[src/rtl/program_sequencer_if.sv]
// Run-sequencer bus: job parameters, input/result byte streams,
// DataMem side port and processor start/ack handshake.
interface program_sequencer_if #(
   parameter int AW = 8,
   parameter int DW = 8
);
   logic          Go;
   logic [7:0]    NumIn;
   logic [7:0]    NumOut;
   logic [AW-1:0] BaseIn;
   logic [AW-1:0] BaseOut;
   logic          InValid;
   logic [DW-1:0] InData;
   logic          InReady;
   logic          OutValid;
   logic [DW-1:0] OutData;
   logic          OutReady;
   logic          MemSel;
   logic          MemWrEn;
   logic [AW-1:0] MemAddr;
   logic [DW-1:0] MemWrData;
   logic [DW-1:0] MemRdData;
   logic          Start;
   logic          Ack;
   logic          Busy;
   logic          Done;
   logic          TimedOut;
   logic [15:0]   RunCycles;

   // Sequencer side
   modport master (
      input  Go, NumIn, NumOut, BaseIn, BaseOut, InValid, InData, OutReady,
             MemRdData, Ack,
      output InReady, OutValid, OutData, MemSel, MemWrEn, MemAddr, MemWrData,
             Start, Busy, Done, TimedOut, RunCycles
   );

   // Environment side (host, processor, DataMem mux)
   modport slave (
      output Go, NumIn, NumOut, BaseIn, BaseOut, InValid, InData, OutReady,
             MemRdData, Ack,
      input  InReady, OutValid, OutData, MemSel, MemWrEn, MemAddr, MemWrData,
             Start, Busy, Done, TimedOut, RunCycles
   );
endinterface

[src/rtl/program_sequencer.sv]
// Run sequencer: loads input bytes into DataMem, strobes Start, times the
// processor run until Ack or timeout, then drains result bytes from DataMem.
module program_sequencer #(
   parameter int          AW        = 8,
   parameter int          DW        = 8,
   parameter int unsigned TIMEOUT   = 65535,
   parameter int unsigned START_CYC = 1
) (
   input  logic                 Clk,
   input  logic                 Reset,
   program_sequencer_if.master  bus
);

   localparam logic [15:0] TO_L   = 16'(TIMEOUT);
   localparam logic [15:0] SC_END = 16'(START_CYC - 1);

   typedef enum logic [2:0] {
      S_IDLE,
      S_LOAD,
      S_START,
      S_RUN,
      S_DRAIN,
      S_DONE
   } state_t;

   state_t        state_q, state_d;
   logic [7:0]    idx_q, idx_d;
   logic [15:0]   cnt_q, cnt_d;
   logic [15:0]   run_cycles_q, run_cycles_d;
   logic          timed_out_q, timed_out_d;
   logic [7:0]    num_in_q, num_in_d;
   logic [7:0]    num_out_q, num_out_d;
   logic [AW-1:0] base_in_q, base_in_d;
   logic [AW-1:0] base_out_q, base_out_d;

   // Next-state: job acceptance, beat counting, start hold, run timing
   always_comb begin
      state_d      = state_q;
      idx_d        = idx_q;
      cnt_d        = cnt_q;
      run_cycles_d = run_cycles_q;
      timed_out_d  = timed_out_q;
      num_in_d     = num_in_q;
      num_out_d    = num_out_q;
      base_in_d    = base_in_q;
      base_out_d   = base_out_q;
      unique case (state_q)
         S_IDLE: begin
            if (bus.Go) begin
               num_in_d     = bus.NumIn;
               num_out_d    = bus.NumOut;
               base_in_d    = bus.BaseIn;
               base_out_d   = bus.BaseOut;
               timed_out_d  = 1'b0;
               run_cycles_d = '0;
               idx_d        = '0;
               cnt_d        = '0;
               state_d      = (bus.NumIn == 8'd0) ? S_START : S_LOAD;
            end
         end
         S_LOAD: begin
            if (bus.InValid) begin
               if (idx_q == num_in_q - 8'd1) begin
                  state_d = S_START;
                  cnt_d   = '0;
               end else begin
                  idx_d = idx_q + 8'd1;
               end
            end
         end
         S_START: begin
            if (cnt_q == SC_END) begin
               state_d = S_RUN;
               cnt_d   = '0;
            end else begin
               cnt_d = cnt_q + 16'd1;
            end
         end
         S_RUN: begin
            // Ack takes priority over a coincident timeout
            if (bus.Ack) begin
               run_cycles_d = cnt_q + 16'd1;
               idx_d        = '0;
               state_d      = (num_out_q == 8'd0) ? S_DONE : S_DRAIN;
            end else if (cnt_q + 16'd1 == TO_L) begin
               run_cycles_d = TO_L;
               timed_out_d  = 1'b1;
               state_d      = S_DONE;
            end else begin
               cnt_d = cnt_q + 16'd1;
            end
         end
         S_DRAIN: begin
            if (bus.OutReady) begin
               if (idx_q == num_out_q - 8'd1) begin
                  state_d = S_DONE;
               end else begin
                  idx_d = idx_q + 8'd1;
               end
            end
         end
         S_DONE:  state_d = S_IDLE;
         default: state_d = S_IDLE;
      endcase
   end

   // State and counter registers with synchronous active-low reset
   always_ff @(posedge Clk) begin
      if (!Reset) begin
         state_q      <= S_IDLE;
         idx_q        <= '0;
         cnt_q        <= '0;
         run_cycles_q <= '0;
         timed_out_q  <= 1'b0;
         num_in_q     <= '0;
         num_out_q    <= '0;
         base_in_q    <= '0;
         base_out_q   <= '0;
      end else begin
         state_q      <= state_d;
         idx_q        <= idx_d;
         cnt_q        <= cnt_d;
         run_cycles_q <= run_cycles_d;
         timed_out_q  <= timed_out_d;
         num_in_q     <= num_in_d;
         num_out_q    <= num_out_d;
         base_in_q    <= base_in_d;
         base_out_q   <= base_out_d;
      end
   end

   // Output decode from registered state; memory port passes data through
   always_comb begin
      bus.InReady   = 1'b0;
      bus.OutValid  = 1'b0;
      bus.OutData   = '0;
      bus.MemSel    = 1'b0;
      bus.MemWrEn   = 1'b0;
      bus.MemAddr   = '0;
      bus.MemWrData = '0;
      bus.Start     = 1'b0;
      bus.Done      = 1'b0;
      bus.Busy      = (state_q != S_IDLE);
      bus.TimedOut  = timed_out_q;
      bus.RunCycles = run_cycles_q;
      unique case (state_q)
         S_LOAD: begin
            bus.MemSel    = 1'b1;
            bus.InReady   = 1'b1;
            bus.MemWrEn   = bus.InValid;
            bus.MemAddr   = base_in_q + AW'(idx_q);
            bus.MemWrData = bus.InData;
         end
         S_START: bus.Start = 1'b1;
         S_DRAIN: begin
            bus.MemSel   = 1'b1;
            bus.OutValid = 1'b1;
            bus.MemAddr  = base_out_q + AW'(idx_q);
            bus.OutData  = bus.MemRdData;
         end
         S_DONE:  bus.Done = 1'b1;
         default: ;
      endcase
   end

endmodule

[src/flat_wrapper.sv]
// flat-port wrapper written by rule: the top's interface ports become plain ports
module program_sequencer_flat 
#(
   parameter int          AW        = 8,
   parameter int          DW        = 8,
   parameter int unsigned TIMEOUT   = 65535,
   parameter int unsigned START_CYC = 1
)
  (Clk, Reset, bus_Go, bus_NumIn, bus_NumOut, bus_BaseIn, bus_BaseOut, bus_InValid, bus_InData, bus_OutReady, bus_MemRdData, bus_Ack, bus_InReady, bus_OutValid, bus_OutData, bus_MemSel, bus_MemWrEn, bus_MemAddr, bus_MemWrData, bus_Start, bus_Busy, bus_Done, bus_TimedOut, bus_RunCycles);
  program_sequencer_if #(.AW(AW), .DW(DW)) bus_i ();
  input  logic Clk;
  input  logic Reset;
  input wire logic [$bits(bus_i.Go)-1:0] bus_Go;
  input wire logic [$bits(bus_i.NumIn)-1:0] bus_NumIn;
  input wire logic [$bits(bus_i.NumOut)-1:0] bus_NumOut;
  input wire logic [$bits(bus_i.BaseIn)-1:0] bus_BaseIn;
  input wire logic [$bits(bus_i.BaseOut)-1:0] bus_BaseOut;
  input wire logic [$bits(bus_i.InValid)-1:0] bus_InValid;
  input wire logic [$bits(bus_i.InData)-1:0] bus_InData;
  input wire logic [$bits(bus_i.OutReady)-1:0] bus_OutReady;
  input wire logic [$bits(bus_i.MemRdData)-1:0] bus_MemRdData;
  input wire logic [$bits(bus_i.Ack)-1:0] bus_Ack;
  output wire logic [$bits(bus_i.InReady)-1:0] bus_InReady;
  output wire logic [$bits(bus_i.OutValid)-1:0] bus_OutValid;
  output wire logic [$bits(bus_i.OutData)-1:0] bus_OutData;
  output wire logic [$bits(bus_i.MemSel)-1:0] bus_MemSel;
  output wire logic [$bits(bus_i.MemWrEn)-1:0] bus_MemWrEn;
  output wire logic [$bits(bus_i.MemAddr)-1:0] bus_MemAddr;
  output wire logic [$bits(bus_i.MemWrData)-1:0] bus_MemWrData;
  output wire logic [$bits(bus_i.Start)-1:0] bus_Start;
  output wire logic [$bits(bus_i.Busy)-1:0] bus_Busy;
  output wire logic [$bits(bus_i.Done)-1:0] bus_Done;
  output wire logic [$bits(bus_i.TimedOut)-1:0] bus_TimedOut;
  output wire logic [$bits(bus_i.RunCycles)-1:0] bus_RunCycles;
  assign bus_i.Go = bus_Go;
  assign bus_i.NumIn = bus_NumIn;
  assign bus_i.NumOut = bus_NumOut;
  assign bus_i.BaseIn = bus_BaseIn;
  assign bus_i.BaseOut = bus_BaseOut;
  assign bus_i.InValid = bus_InValid;
  assign bus_i.InData = bus_InData;
  assign bus_i.OutReady = bus_OutReady;
  assign bus_i.MemRdData = bus_MemRdData;
  assign bus_i.Ack = bus_Ack;
  assign bus_InReady = bus_i.InReady;
  assign bus_OutValid = bus_i.OutValid;
  assign bus_OutData = bus_i.OutData;
  assign bus_MemSel = bus_i.MemSel;
  assign bus_MemWrEn = bus_i.MemWrEn;
  assign bus_MemAddr = bus_i.MemAddr;
  assign bus_MemWrData = bus_i.MemWrData;
  assign bus_Start = bus_i.Start;
  assign bus_Busy = bus_i.Busy;
  assign bus_Done = bus_i.Done;
  assign bus_TimedOut = bus_i.TimedOut;
  assign bus_RunCycles = bus_i.RunCycles;
  program_sequencer #(.AW(AW), .DW(DW), .TIMEOUT(TIMEOUT), .START_CYC(START_CYC)) u_core (.Clk(Clk), .Reset(Reset), .bus(bus_i));
endmodule
[config.mk]
export PLATFORM = asap7
export DESIGN_NAME = program_sequencer_flat
export DESIGN_NICKNAME = d
export VERILOG_FILES = /design/src/rtl/program_sequencer_if.sv /design/src/rtl/program_sequencer.sv /design/src/flat_wrapper.sv
export SDC_FILE = /design/constraint.sdc
export NUM_CORES = 1
export LEC_CHECK = 0
export ABC_CLOCK_PERIOD_IN_PS = 710
export BUFFER_PORTS_ARGS = -buffer_cell BUFx2_ASAP7_75t_R
export CORE_ASPECT_RATIO = 1.5
export CORE_MARGIN = 1.5
export CORE_UTILIZATION = 40
export CORNER = TC
export CTS_CLUSTER_DIAMETER = 8
export DETAILED_ROUTE_END_ITERATION = 6
export REMOVE_ABC_BUFFERS = 1
export SLEW_MARGIN = 20
export SYNTH_ARGS = -nofsm -noshare
export SYNTH_HDL_FRONTEND = slang
export SYNTH_SLANG_ARGS = --single-unit
[constraint.sdc]
# times in ps, capacitances in fF
create_clock -name Clk -period 710 [get_ports Clk]
set_input_delay 0 -clock Clk [delete_from_list [all_inputs] [get_ports Clk]]
set_output_delay 0 -clock Clk [all_outputs]
set_load 5 [all_outputs]
# --- After elaboration in Yosys (flattened, before gate mapping) ---
# Cells that the tools add are included.
word_totals:
  output_inout_bits: 48
  inputBits: 54
  ff_bits: 76
  elab_cells: 92
op_classes:
  add_sub_neg: 6
  reduce_logical: 15
  eq_ne: 21
  muxes: 41
op_table:
  columns: ["cell", "count"]
  rows:
  - ["$mux 16", 8]
  - ["$mux 8", 8]
  - ["$pmux 16 s4", 1]
  - ["$pmux 16 s2", 1]
  - ["$pmux 8 s4", 1]
  - ["$mux 3", 8]
  - ["$add 16x1->16 const B", 1]
  - ["$add 8x8->8", 2]
  - ["$eq 16x16->1 const B", 1]
  - ["$eq 8x8->1", 2]
  - ["$logic_not 16->1", 1]
  - ["$logic_not 8->1", 2]
  - ["$ne 2x2->1 const B", 8]
  - ["$pmux 8 s2", 1]
  - ["$sub 8x1->8 const B", 2]
  - ["$pmux 3 s5", 1]
  - ["$reduce_and 7->1", 2]
  - ["$mux 1", 10]
  - ["$add 8x1->8 const B", 1]
  - ["$ne 2x1->1 const B", 4]
  - ["$reduce_bool 4->1", 2]
  - ["$eq 3x2->1 const B", 2]
  - ["$eq 3x3->1 const B", 2]
  - ["$reduce_and 6->1", 1]
  - ["11 further kinds", 11]

# --- Logic depth before layout (Yosys ltp) ---
# Gate-level depths: netlist of run 1.
depth:
  ltp_word: 5
  ltp_mapped: 12
  depth_no_buf: 9

# --- Worst setup path after synthesis of run 1 ---
# Ideal clock, no wire load.
synth_path:
  kind: "register to register"
  startpoint: "register u_core.cnt_q[2]"
  endpoint: "register u_core.cnt_q[2]"
  synth_period_minus_slack_ps: 423.1
  setup_slack_ps: 286.9
  required_ps: 692.0
  arrival_time_ps: 405.2
  setup_ps: 18.0
  stages_incl_launch_ff: 12
  n_path_buf: 3
  path_cell_list: "DFFHQNx1 -> BUFx6f -> OR5x1 -> OR4x1 -> XNOR2x1 -> OR5x1 -> AOI21x1 -> BUFx6f -> OR3x1 -> BUFx6f -> OA21x2 -> OA21x2"
synth_via:
  elab_chain_len: 4
  word_cells_on_any_way: 9
  cone_classes: "add/sub (1); eq/ne (2); mux (4); reduce/logical (2)"
synth_rtl:
  columns: ["item", "line", "source"]
  rows:
  - ["start: declaration", "program_sequencer.sv:28", "logic [15:0] cnt_q, cnt_d;"]
  - ["start signal: assignment", "program_sequencer.sv:122", "cnt_q <= cnt_d;"]
  - ["$add 16x1->16", "program_sequencer.sv:76, program_sequencer.sv:85, program_sequencer.sv:90", null]
  - ["$eq 16x16->1 / $mux 16 (equally long branches)", "program_sequencer.sv:85", "end else if (cnt_q + 16'd1 == TO_L) begin"]
  - ["$ne 2x2->1 (no line) / $mux 16 (equally long branches)", null, null]
  - ["$reduce_and 6->1 (no line) / $pmux 16 s4 (equally long branches)", null, null]
# Parallel ways exist; a longest one is shown, timed or not. The select of a mux whose other input is x is not followed.
# A chain may end at the register's enable or synchronous reset.

# --- Final worst setup path of run 1 ---
layout_path:
  startpoint: "register u_core.state_q[2]"
  endpoint: "output bus_MemAddr[7]"
layout_via:
  elab_chain_len: 2
  word_cells_on_any_way: 3
  cone_classes: "eq/ne (2); mux (1)"
layout_rtl:
  columns: ["item", "line", "source"]
  rows:
  - ["start: declaration", "program_sequencer.sv:26", "state_t state_q, state_d;"]
  - ["start signal: assignment", "program_sequencer.sv:120", "state_q <= state_d;"]
  - ["$eq 3x3->1 / $eq 3x1->1 (equally long branches)", "program_sequencer.sv:146", "unique case (state_q)"]
  - ["$pmux 8 s2 (*)", "program_sequencer.sv:146", null]
  - ["end: declaration", "flat_wrapper.sv:28", "output wire logic [$bits(bus_i.MemAddr)-1:0] bus_MemAddr;"]
# Every way passes the cells marked *; elsewhere a longest branch is shown, timed or not.

==> results of run 1 <==
## critical path, stage by stage (launching register included)
cell      delay (ps)
DFFHQNx1         101
INVx1             19
BUFx3             41
NAND2x1           54
INVx2             33
OA211x2           41
OA31x2            32
MAJx2             36
AO221x1           43
OAI21x1           12
AND4x1            34
BUFx2             30
## through the flow
step | util (%) | setup slack, ps | instances | hold WS (ps) | instance area (sq um)
floorplan | - | 179 | 546 | 1.85 | 68.9
global placement | 45.1 | 227 | 771 | 35.7 | 80.1
detailed placement | 45.1 | 222 | 771 | 35.8 | 80.1
CTS | 50.2 | 165 | 882 | 0.200 | 89.1
global route | 50.2 | 144 | 882 | 1.27 | 89.1
finish | 50.2 | 163 | 882 | 1.05 | 89.1
## cells by family after synthesis
family	Yosys count
flip-flops	76
AND/OR/NAND/NOR	233
buffers and inverters	99
adder cells (fa/ha/maj)	1
XOR/XNOR	36
AO/OA/AOI/OAI	148
## sequential cells by signal, summed over array words and instances (netlist names)
register	count
u_core.base_in_q	8
u_core.base_out_q	8
u_core.bus.RunCycles	16
u_core.bus.TimedOut	1
u_core.cnt_q	16
u_core.idx_q	8
u_core.num_in_q	8
u_core.num_out_q	8
u_core.state_q	3
## cell type report
class | count | area [sq um] | share of cell area (%)
inverter | 52 | 2.29 | 2.57
clock buffer | 13 | 1.79 | 2.01
sequential | 76 | 22.2 | 24.9
tap | 120 | 3.50 | 3.93
timing repair buffer | 203 | 14.9 | 16.7
multi-input combinational | 418 | 44.4 | 49.9
## per-layer routing
layer | wire (microns) | global-route usage (%) | up-vias
M1 | - | - | 2423
M2 | 559 | 13.5 | 3245
M3 | 1010 | 18.5 | 247
M4 | 94 | 1.88 | 93
M5 | 90 | 2.97 | 0
M6 | 0 | 0 | 0
M7 | 0 | 0 | -
## final timing paths
check / start / endpoint
setup / recovery: u_core.state_q[2] / bus_MemAddr[7]
hold / removal: bus_Ack / u_core.bus.RunCycles[2]
hold reg to reg: u_core.bus.RunCycles[6] / u_core.bus.RunCycles[6]
setup reg to reg: u_core.cnt_q[2] / u_core.cnt_q[2]
## cell usage after synthesis, types with 3 or more instances
cell	number
AO21x2	6
OR5x1	8
AND3x1	42
OA211x2	40
NOR3x1	5
OR3x1	28
DFFHQNx1	76
AO21x1	26
BUFx6f	4
AO221x1	3
BUFx3	4
XOR2x2	6
NAND2x1	59
AND2x2	29
AO32x1	24
OAI21x1	8
NOR2x1	18
OR2x2	17
OA21x2	24
XNOR2x2	29
AOI21x1	7
BUFx2	39
INVx1	51
OR4x1	3
AND4x1	15
OA31x2	3
AND5x1	7
## power by group through the flow
stage          registers [W]  logic (W)  clock network [W]
2_1_floorplan       0.000177   0.000200                  0
3_3_place_gp        0.000180   0.000235                  0
3_5_place_dp        0.000180   0.000236                  0
4_1_cts             0.000175   0.000256          0.0000919
5_1_grt             0.000176   0.000268          0.0000954
6_report            0.000175   0.000258          0.0000907
==> flow_summary.yaml, run 1 <==
grt:
  grt_max_degree: 63
  grt_pass1_wl_microns: 2780
  grt_pass1_vias: 5900
  gr-total-overflow: 0
  gr-usage-all-layers_pct: 7.71
pwr:
  report.power.total_w: 0.000523
  p_int_w: 0.000323
  p_sw_w: 0.000200
  seqPwrFrac_pct: 33.4
  sw_frac_of_total_pct: 38.2
  ir_drop_v: 0.00225
  combPwrFrac_pct: 49.2
  p_per_area_nw_per_um2: 5870
  p_leak_nw: 81.7
  clkPwrFrac_pct: 17.3
synth:
  ys_types: 35
  synth_compound_area_share_pct: 23.3
  yosys.area_share.xor_xnor_pct: 7.97
  yosysSeqAreaShare_pct: 30.5
  avgSynthCellArea_sq_um: 0.122
  synth_fa_ha_area_share_pct: 0.181
  synthTopCellsByArea: "DFFHQNx1, NAND2x1, OA211x2"
  synthSimpleGateAreaFrac_pct: 29.7
  synth_comb_area_leader: "simple AND/OR/NAND/NOR gates"
  yosys.area.top_type_share_pct: 30.5
  ys_ff_latch: 76
  yosysTopAreaCell: "DFFHQNx1"
  synthesis.area_sq_um: 72.6
  yosysWarnings: 1
  synthCells: 593
  synthFlopType: "DFFHQNx1"
  synthArstFlopShare_pct: 0
timing:
  finalSetupTns_ps: 0
  period_minus_slack_ps: 547
  drv_slew: 0
  fin_worst_skew_ps: 4.03
  fin_crit_sh_pct: 77.0
  worstMarginPinSlew_ps: 191
  rsz0062_at_grt: "no"
  setup_viol: 0
  final-hold-violation-count: 0
  fmax_mhz: 1830
  slew_headroom_pct: 40.4
worst_setup_path:
  cp-end-kind: "output pin"
  critPathRequiredTime_ps: 710
  critPathArrivalTime_ps: 547
  path_max_fanout: 23
  rrSetupSlack_ps: 212
  r2r_cells: 8
  path_class: "reg -> out"
  start_kind: "flip-flop"
cts:
  cts_root_buf: "BUFx4"
  ctsResizeCount: 0
  worstSkewPairLatency_ps: 65
  clock-sinks: 76
  cts_hold_buf: 98
  cts_made_buffers: 9
  postCtsSetupRepairBufs: 0
  clockBufferDepth: 2
  path_clk_slew_ps: 22
  htreeDepth: 3
  cts_tree: "done"
drt:
  drc: 0
  wl_per_cell_microns: 1.99
  drt_wl_total_microns: 1760
  drtAntennaViolNets: 0
  vias: 6008
  drt_iter0_drc: 119
  viasPerCell: 6.81
  dr.pass1.iters: 3
layout:
  final_common_cell: "BUFx2"
  drive_above_1_share_pct: 49.1
  area_growth_pct: 22.6
  n_antenna_cell: 0
  final_cell_mix: "BUFx2, DFFHQNx1, NAND2x1"
  final_nets: 814
  fillers: 938
place:
  place_congestion: 0.547
  port_buffers: 101
  dp.final_hpwl_microns: 1290
floorplan:
  die_h_microns: 19.5
  coreArea_sq_um: 178
  fp.dieW_microns: 14.0
  dieArea_sq_um: 273
  io_pins: 102
  rows: 60
  start_util_pct: 40.9
min_path:
  hold_path_class: "in -> reg"
  holdPathStages: 4
flow_run:
  drv_cap: 0
run_status:
  status: "completed"
Note: power is estimated with default switching activity, not from simulation.
==> run 2: changes to the inputs <==
ABC_CLOCK_PERIOD_IN_PS = 500   (was 710)
clock period = 500 ps   (was 710 ps; I/O delays follow)
==> run 2 against run 1 <==
Against the previous run:
- worst hold slack gained 12 ps
- power grew 48%
- via count grew 0.80%
==> flow_summary.yaml, run 2 (synthesis gave the netlist of run 1 again) <==
run_status:
  status: "completed"
floorplan:
  dieArea_sq_um: 273
  io_pins: 102
  fp.dieW_microns: 14.0
  die_h_microns: 19.5
  rows: 60
  coreArea_sq_um: 178
  start_util_pct: 40.9
place:
  place_congestion: 0.528
  place_area_sq_um: 81.2
  port_buffers: 101
  dpl.cell_count: 782
  dp.final_hpwl_microns: 1320
cts:
  path_clk_slew_ps: 24
  cts_tree: "done"
  worstSkewPairLatency_ps: 64
  clock-sinks: 76
  clockBufferDepth: 2
  cts_made_buffers: 9
  cts_root_buf: "BUFx4"
  htreeDepth: 3
  postCtsSetupRepairBufs: 0
worst_setup_path:
  path_max_fanout: 20
  slowest_delay_ps: 85
  start_kind: "flip-flop"
  slowest_stage: "DFFHQNx1"
  path_class: "reg -> out"
  path_cells: "AND2x4 -> NAND2x1 -> INVx2 -> OA211x2 -> OA31x2 -> MAJx2 -> AO221x1 -> AO211x2 -> AND4x1 -> BUFx2"
  critPathArrivalTime_ps: 482
  cp-end-kind: "output pin"
  critPathRequiredTime_ps: 500
timing:
  worstMarginPinSlew_ps: 194
  setup_viol: 0
  slew_headroom_pct: 39.4
  fin_crit_sh_pct: 96.3
  drv_slew: 0
  final-hold-violation-count: 0
  rsz0062_at_grt: "no"
  fin_worst_skew_ps: 3.63
  fmax_mhz: 2080
  period_minus_slack_ps: 482
drt:
  drc: 0
  viasPerCell: 6.76
  vias: 6056
  drtAntennaViolNets: 0
  dr.pass1.iters: 3
  wl_per_cell_microns: 1.99
  wl_m4_microns: 91
  drt_iter0_drc: 147
  wl_m3_microns: 1040
  highest_layer: "M5"
  wl_m2_microns: 561
  drt_wl_total_microns: 1780
flow_run:
  drv_cap: 0
pwr:
  p_per_area_nw_per_um2: 8510
  p_leak_nw: 84.8
  report.power.total_w: 0.000772
  ir_drop_v: 0.00374
grt:
  gr-usage-all-layers_pct: 7.80
  grt_pass1_wl_microns: 2790
  grt_pass1_vias: 6019
  gr-total-overflow: 0
  grt_max_degree: 66
layout:
  final_cell_mix: "BUFx2, DFFHQNx1, NAND2x1"
  instances_no_fill: 896
  n_antenna_cell: 0
  multiInputGateArea_sq_um: 44.5
  drive_above_1_share_pct: 50.0
  area_growth_pct: 24.8
  final_nets: 826
  final_common_cell: "BUFx2"
  fillers: 965
  ff_latch_area_sq_um: 22.2
  finalInstanceArea_sq_um: 90.7
min_path:
  hold_path_class: "in -> reg"
run 2: layout make-up:
type | count | area share, %
clock buffers | 14 | 2.41
clock inverters | 1 | 0.0804
inverters | 52 | 2.52
multi-input cells | 418 | 49.0
flip-flops and latches | 76 | 24.4
well taps | 120 | 3.86
repair buffers | 215 | 17.7
run 2: power breakdown:
part	internal, W	leakage [nW]	switching, W
sequential	0.000218	16.9	0.0000267
combinational	0.000181	64.9	0.000195
clock	0.0000867	3.10	0.0000645
total	0.000486	84.8	0.000286
run 2: per-layer routing:
layer / track usage (%) / vias to the layer above
M7: 0 / -
M6: 0 / 0
M5: 3.03 / 0
M4: 1.71 / 85
M3: 19.4 / 253
M2: 13.1 / 3269
M1: - / 2449
run 2: timing repair:
item	4_1_cts	5_1_grt
hold endpoints to repair	39	0
resized for setup	1	0
hold buffers	99	0
endpoints found under the setup margin	1	0
run 2: final timing paths:
| check | slack [ps] | cells past startpoint | to | from |
|---|---|---|---|---|
| worst max-delay path | 18 | 10 | bus_MemAddr[7] | u_core.state_q[0] |
| worst min-delay path | 13 | 5 | u_core.bus.RunCycles[10] | bus_Ack |
| worst max register to register | 37 | 9 | u_core.state_q[1] | u_core.cnt_q[4] |
| worst min register to register | 63 | 2 | u_core.bus.RunCycles[9] | u_core.bus.RunCycles[9] |
run 2: per-stage QoR:
stage | worst slack [ps] | TNS, ps | utilization, % | hold WS, ps
after floorplan | -30.6 | -434 | - | 1.85
after global placement | 50.8 | 0 | 45.7 | 35.7
final | 18.3 | 0 | 51.1 | 12.9
after CTS | 18.5 | 0 | 51.1 | 10.2
after global routing | 1.96 | 0 | 51.1 | 10.8
after detailed placement | 41.9 | 0 | 45.7 | 35.9
run 2: worst max-delay path: cells and delay by family (launching register included):
kind / cells / cell delay, ps
compound gates: 4 / 139
fa+ha+maj: 1 / 32
buf+inv: 2 / 56
flops: 1 / 85
simple gates: 3 / 97
==> run 3: changes to the inputs <==
CORE_UTILIZATION = 52   (was 40)
PLACE_DENSITY = 0.79   (was not set)
RECOVER_POWER = 25   (was not set)
==> run 3 against run 2 <==
Against the previous run:
- routed wire length decreased by 4.7%
- combinational power decreased by 1%
- worst setup slack improved by 6.9 ps
==> flow_summary.yaml, run 3 (synthesis gave the netlist of run 1 again) <==
layout:
  area_growth_pct: 23.8
  fillers: 732
  multiInputGateArea_sq_um: 44.5
  ff_latch_area_sq_um: 22.2
  n_antenna_cell: 0
  final_common_cell: "BUFx2"
  drive_above_1_share_pct: 49.7
  final_cell_mix: "BUFx2, DFFHQNx1, NAND2x1"
  final_nets: 821
worst_setup_path:
  path_max_fanout: 20
  slowest_stage: "DFFHQNx1"
  rr_endpoint: "u_core.cnt_q[2]"
  r2r-start: "u_core.cnt_q[3]"
  critPathArrivalTime_ps: 475
  slowest_delay_ps: 84
  critPathRequiredTime_ps: 500
  rrSetupSlack_ps: 44
  path_class: "reg -> out"
  start_kind: "flip-flop"
  path_cells: "AND2x4 -> NAND2x1 -> INVx2 -> OA211x2 -> OA31x2 -> MAJx2 -> AO221x1 -> AO211x2 -> AND4x1 -> BUFx2"
  r2r_cells: 9
  cp-end-kind: "output pin"
cts:
  cts_made_buffers: 9
  htreeDepth: 3
  postCtsSetupRepairBufs: 0
  clockBufferDepth: 2
  clock-sinks: 76
  path_clk_slew_ps: 23
  worstSkewPairLatency_ps: 66
  cts_tree: "done"
  cts_root_buf: "BUFx4"
timing:
  final-hold-violation-count: 0
  fin_crit_sh_pct: 95.0
  fin_worst_skew_ps: 5.93
  rsz0062_at_grt: "no"
  slew_headroom_pct: 40.2
  period_minus_slack_ps: 475
  worstMarginPinSlew_ps: 191
  drv_slew: 0
  fmax_mhz: 2110
  setup_viol: 0
  hold_ws_ps: 2.90
min_path:
  hold_path_class: "in -> reg"
  holdPathStages: 4
  min_from: "bus_Ack"
  holdPathEnd: "u_core.bus.RunCycles[0]"
floorplan:
  die_h_microns: 17.5
  io_pins: 102
  fp.dieW_microns: 12.7
  rows: 53
  dieArea_sq_um: 221
  start_util_pct: 52.8
  coreArea_sq_um: 138
drt:
  wl_per_cell_microns: 1.93
  dr.pass1.iters: 3
  drt_wl_total_microns: 1700
  drtAntennaViolNets: 0
  viasPerCell: 6.97
  drc: 0
  vias: 6123
  drt_iter0_drc: 150
grt:
  grt_max_degree: 63
  gr-usage-all-layers_pct: 9.28
  grt_busiest_layer: "M3"
  grt_use_m3_pct: 22.9
  grt_pass1_wl_microns: 2750
  gr-total-overflow: 0
  grt.m4_usage_pct: 2.21
  grtUsagem2_pct: 16.5
  grt_pass1_vias: 6034
flow_run:
  drv_cap: 0
pwr:
  sw_frac_of_total_pct: 37.2
  p_leak_nw: 83.9
  clkPwrFrac_pct: 20.4
  p_int_w: 0.000487
  seqPwrFrac_pct: 31.8
  ir_drop_v: 0.00259
  p_sw_w: 0.000289
  combPwrFrac_pct: 47.9
  p_per_area_nw_per_um2: 8630
  report.power.total_w: 0.000776
place:
  place_congestion: 0.549
  dp.final_hpwl_microns: 1260
  port_buffers: 101
run_status:
  status: "completed"
## run 3: cell types whose count changed in the layout (fill, tap and decap cells not counted)
cell    before  now
BUFx4f       1    0
BUFx10       1    2
BUFx3       13    8
INVx3        1    3
BUFx6f       2    1
## run 3: critical path, delay by kind of cell (launching register included)
| family | cells | cell delay (ps) |
|---|---|---|
| compound gates | 4 | 139 |
| simple gates | 3 | 93 |
| flops | 1 | 84 |
| buf+inv | 2 | 54 |
| fa+ha+maj | 1 | 32 |
## run 3: per-layer routing
| layer | vias up | wire length [microns] |
|---|---|---|
| M1 | 2440 | - |
| M2 | 3273 | 509 |
| M3 | 317 | 995 |
| M4 | 93 | 125 |
| M5 | 0 | 69 |
| M6 | 0 | 0 |
| M7 | - | 0 |
## run 3: worst max path at each step
stage	start	end	slack, ps	cells after the start
after floorplan	u_core.state_q[2]	u_core.bus.RunCycles[0]	-31	4
after global placement	u_core.cnt_q[1]	u_core.cnt_q[5]	60	9
after detailed placement	u_core.cnt_q[3]	u_core.cnt_q[2]	56	9
after CTS	u_core.state_q[0]	bus_MemAddr[7]	4	10
after global routing	u_core.state_q[0]	bus_MemAddr[7]	10	10
final	u_core.state_q[0]	bus_MemAddr[7]	25	10
## run 3: area by class of cell
| type | count | share of cell area (%) |
|---|---|---|
| flip-flops and latches | 76 | 24.6 |
| repair buffers | 210 | 17.2 |
| multi-input cells | 418 | 49.4 |
| well taps | 106 | 3.44 |
| inverters | 52 | 2.55 |
| clock buffers | 13 | 2.45 |
| clock inverters | 3 | 0.243 |
## run 3: timing repair
item / 4_1_cts / 5_1_grt
hold endpoints to repair: 39 / 2
hold buffers: 95 / 2
resized for setup: 0 / 1
setup endpoints to repair: 0 / 2
## run 3: power groups by stage
stage / combinational (W) / sequential [W] / clock (W)
after floorplan: 0.000284 / 0.000251 / 0
after global placement: 0.000336 / 0.000253 / 0
after detailed placement: 0.000341 / 0.000254 / 0
after CTS: 0.000368 / 0.000246 / 0.000158
after global routing: 0.000386 / 0.000248 / 0.000164
final: 0.000371 / 0.000246 / 0.000158
## run 3: per-stage QoR
stage | instance area (sq um) | utilization, % | worst slack (ps) | std cells | setup TNS [ps]
3_5_place_dp | 80.4 | 58.5 | 56.1 | 765 | 0
2_1_floorplan | 68.9 | - | -30.6 | 546 | -434
4_1_cts | 89.8 | 65.3 | 4.33 | 876 | 0
3_3_place_gp | 80.4 | 58.5 | 60.3 | 765 | 0
5_1_grt | 89.9 | 65.4 | 10.0 | 878 | 0
6_report | 89.9 | 65.4 | 25.2 | 878 | 0
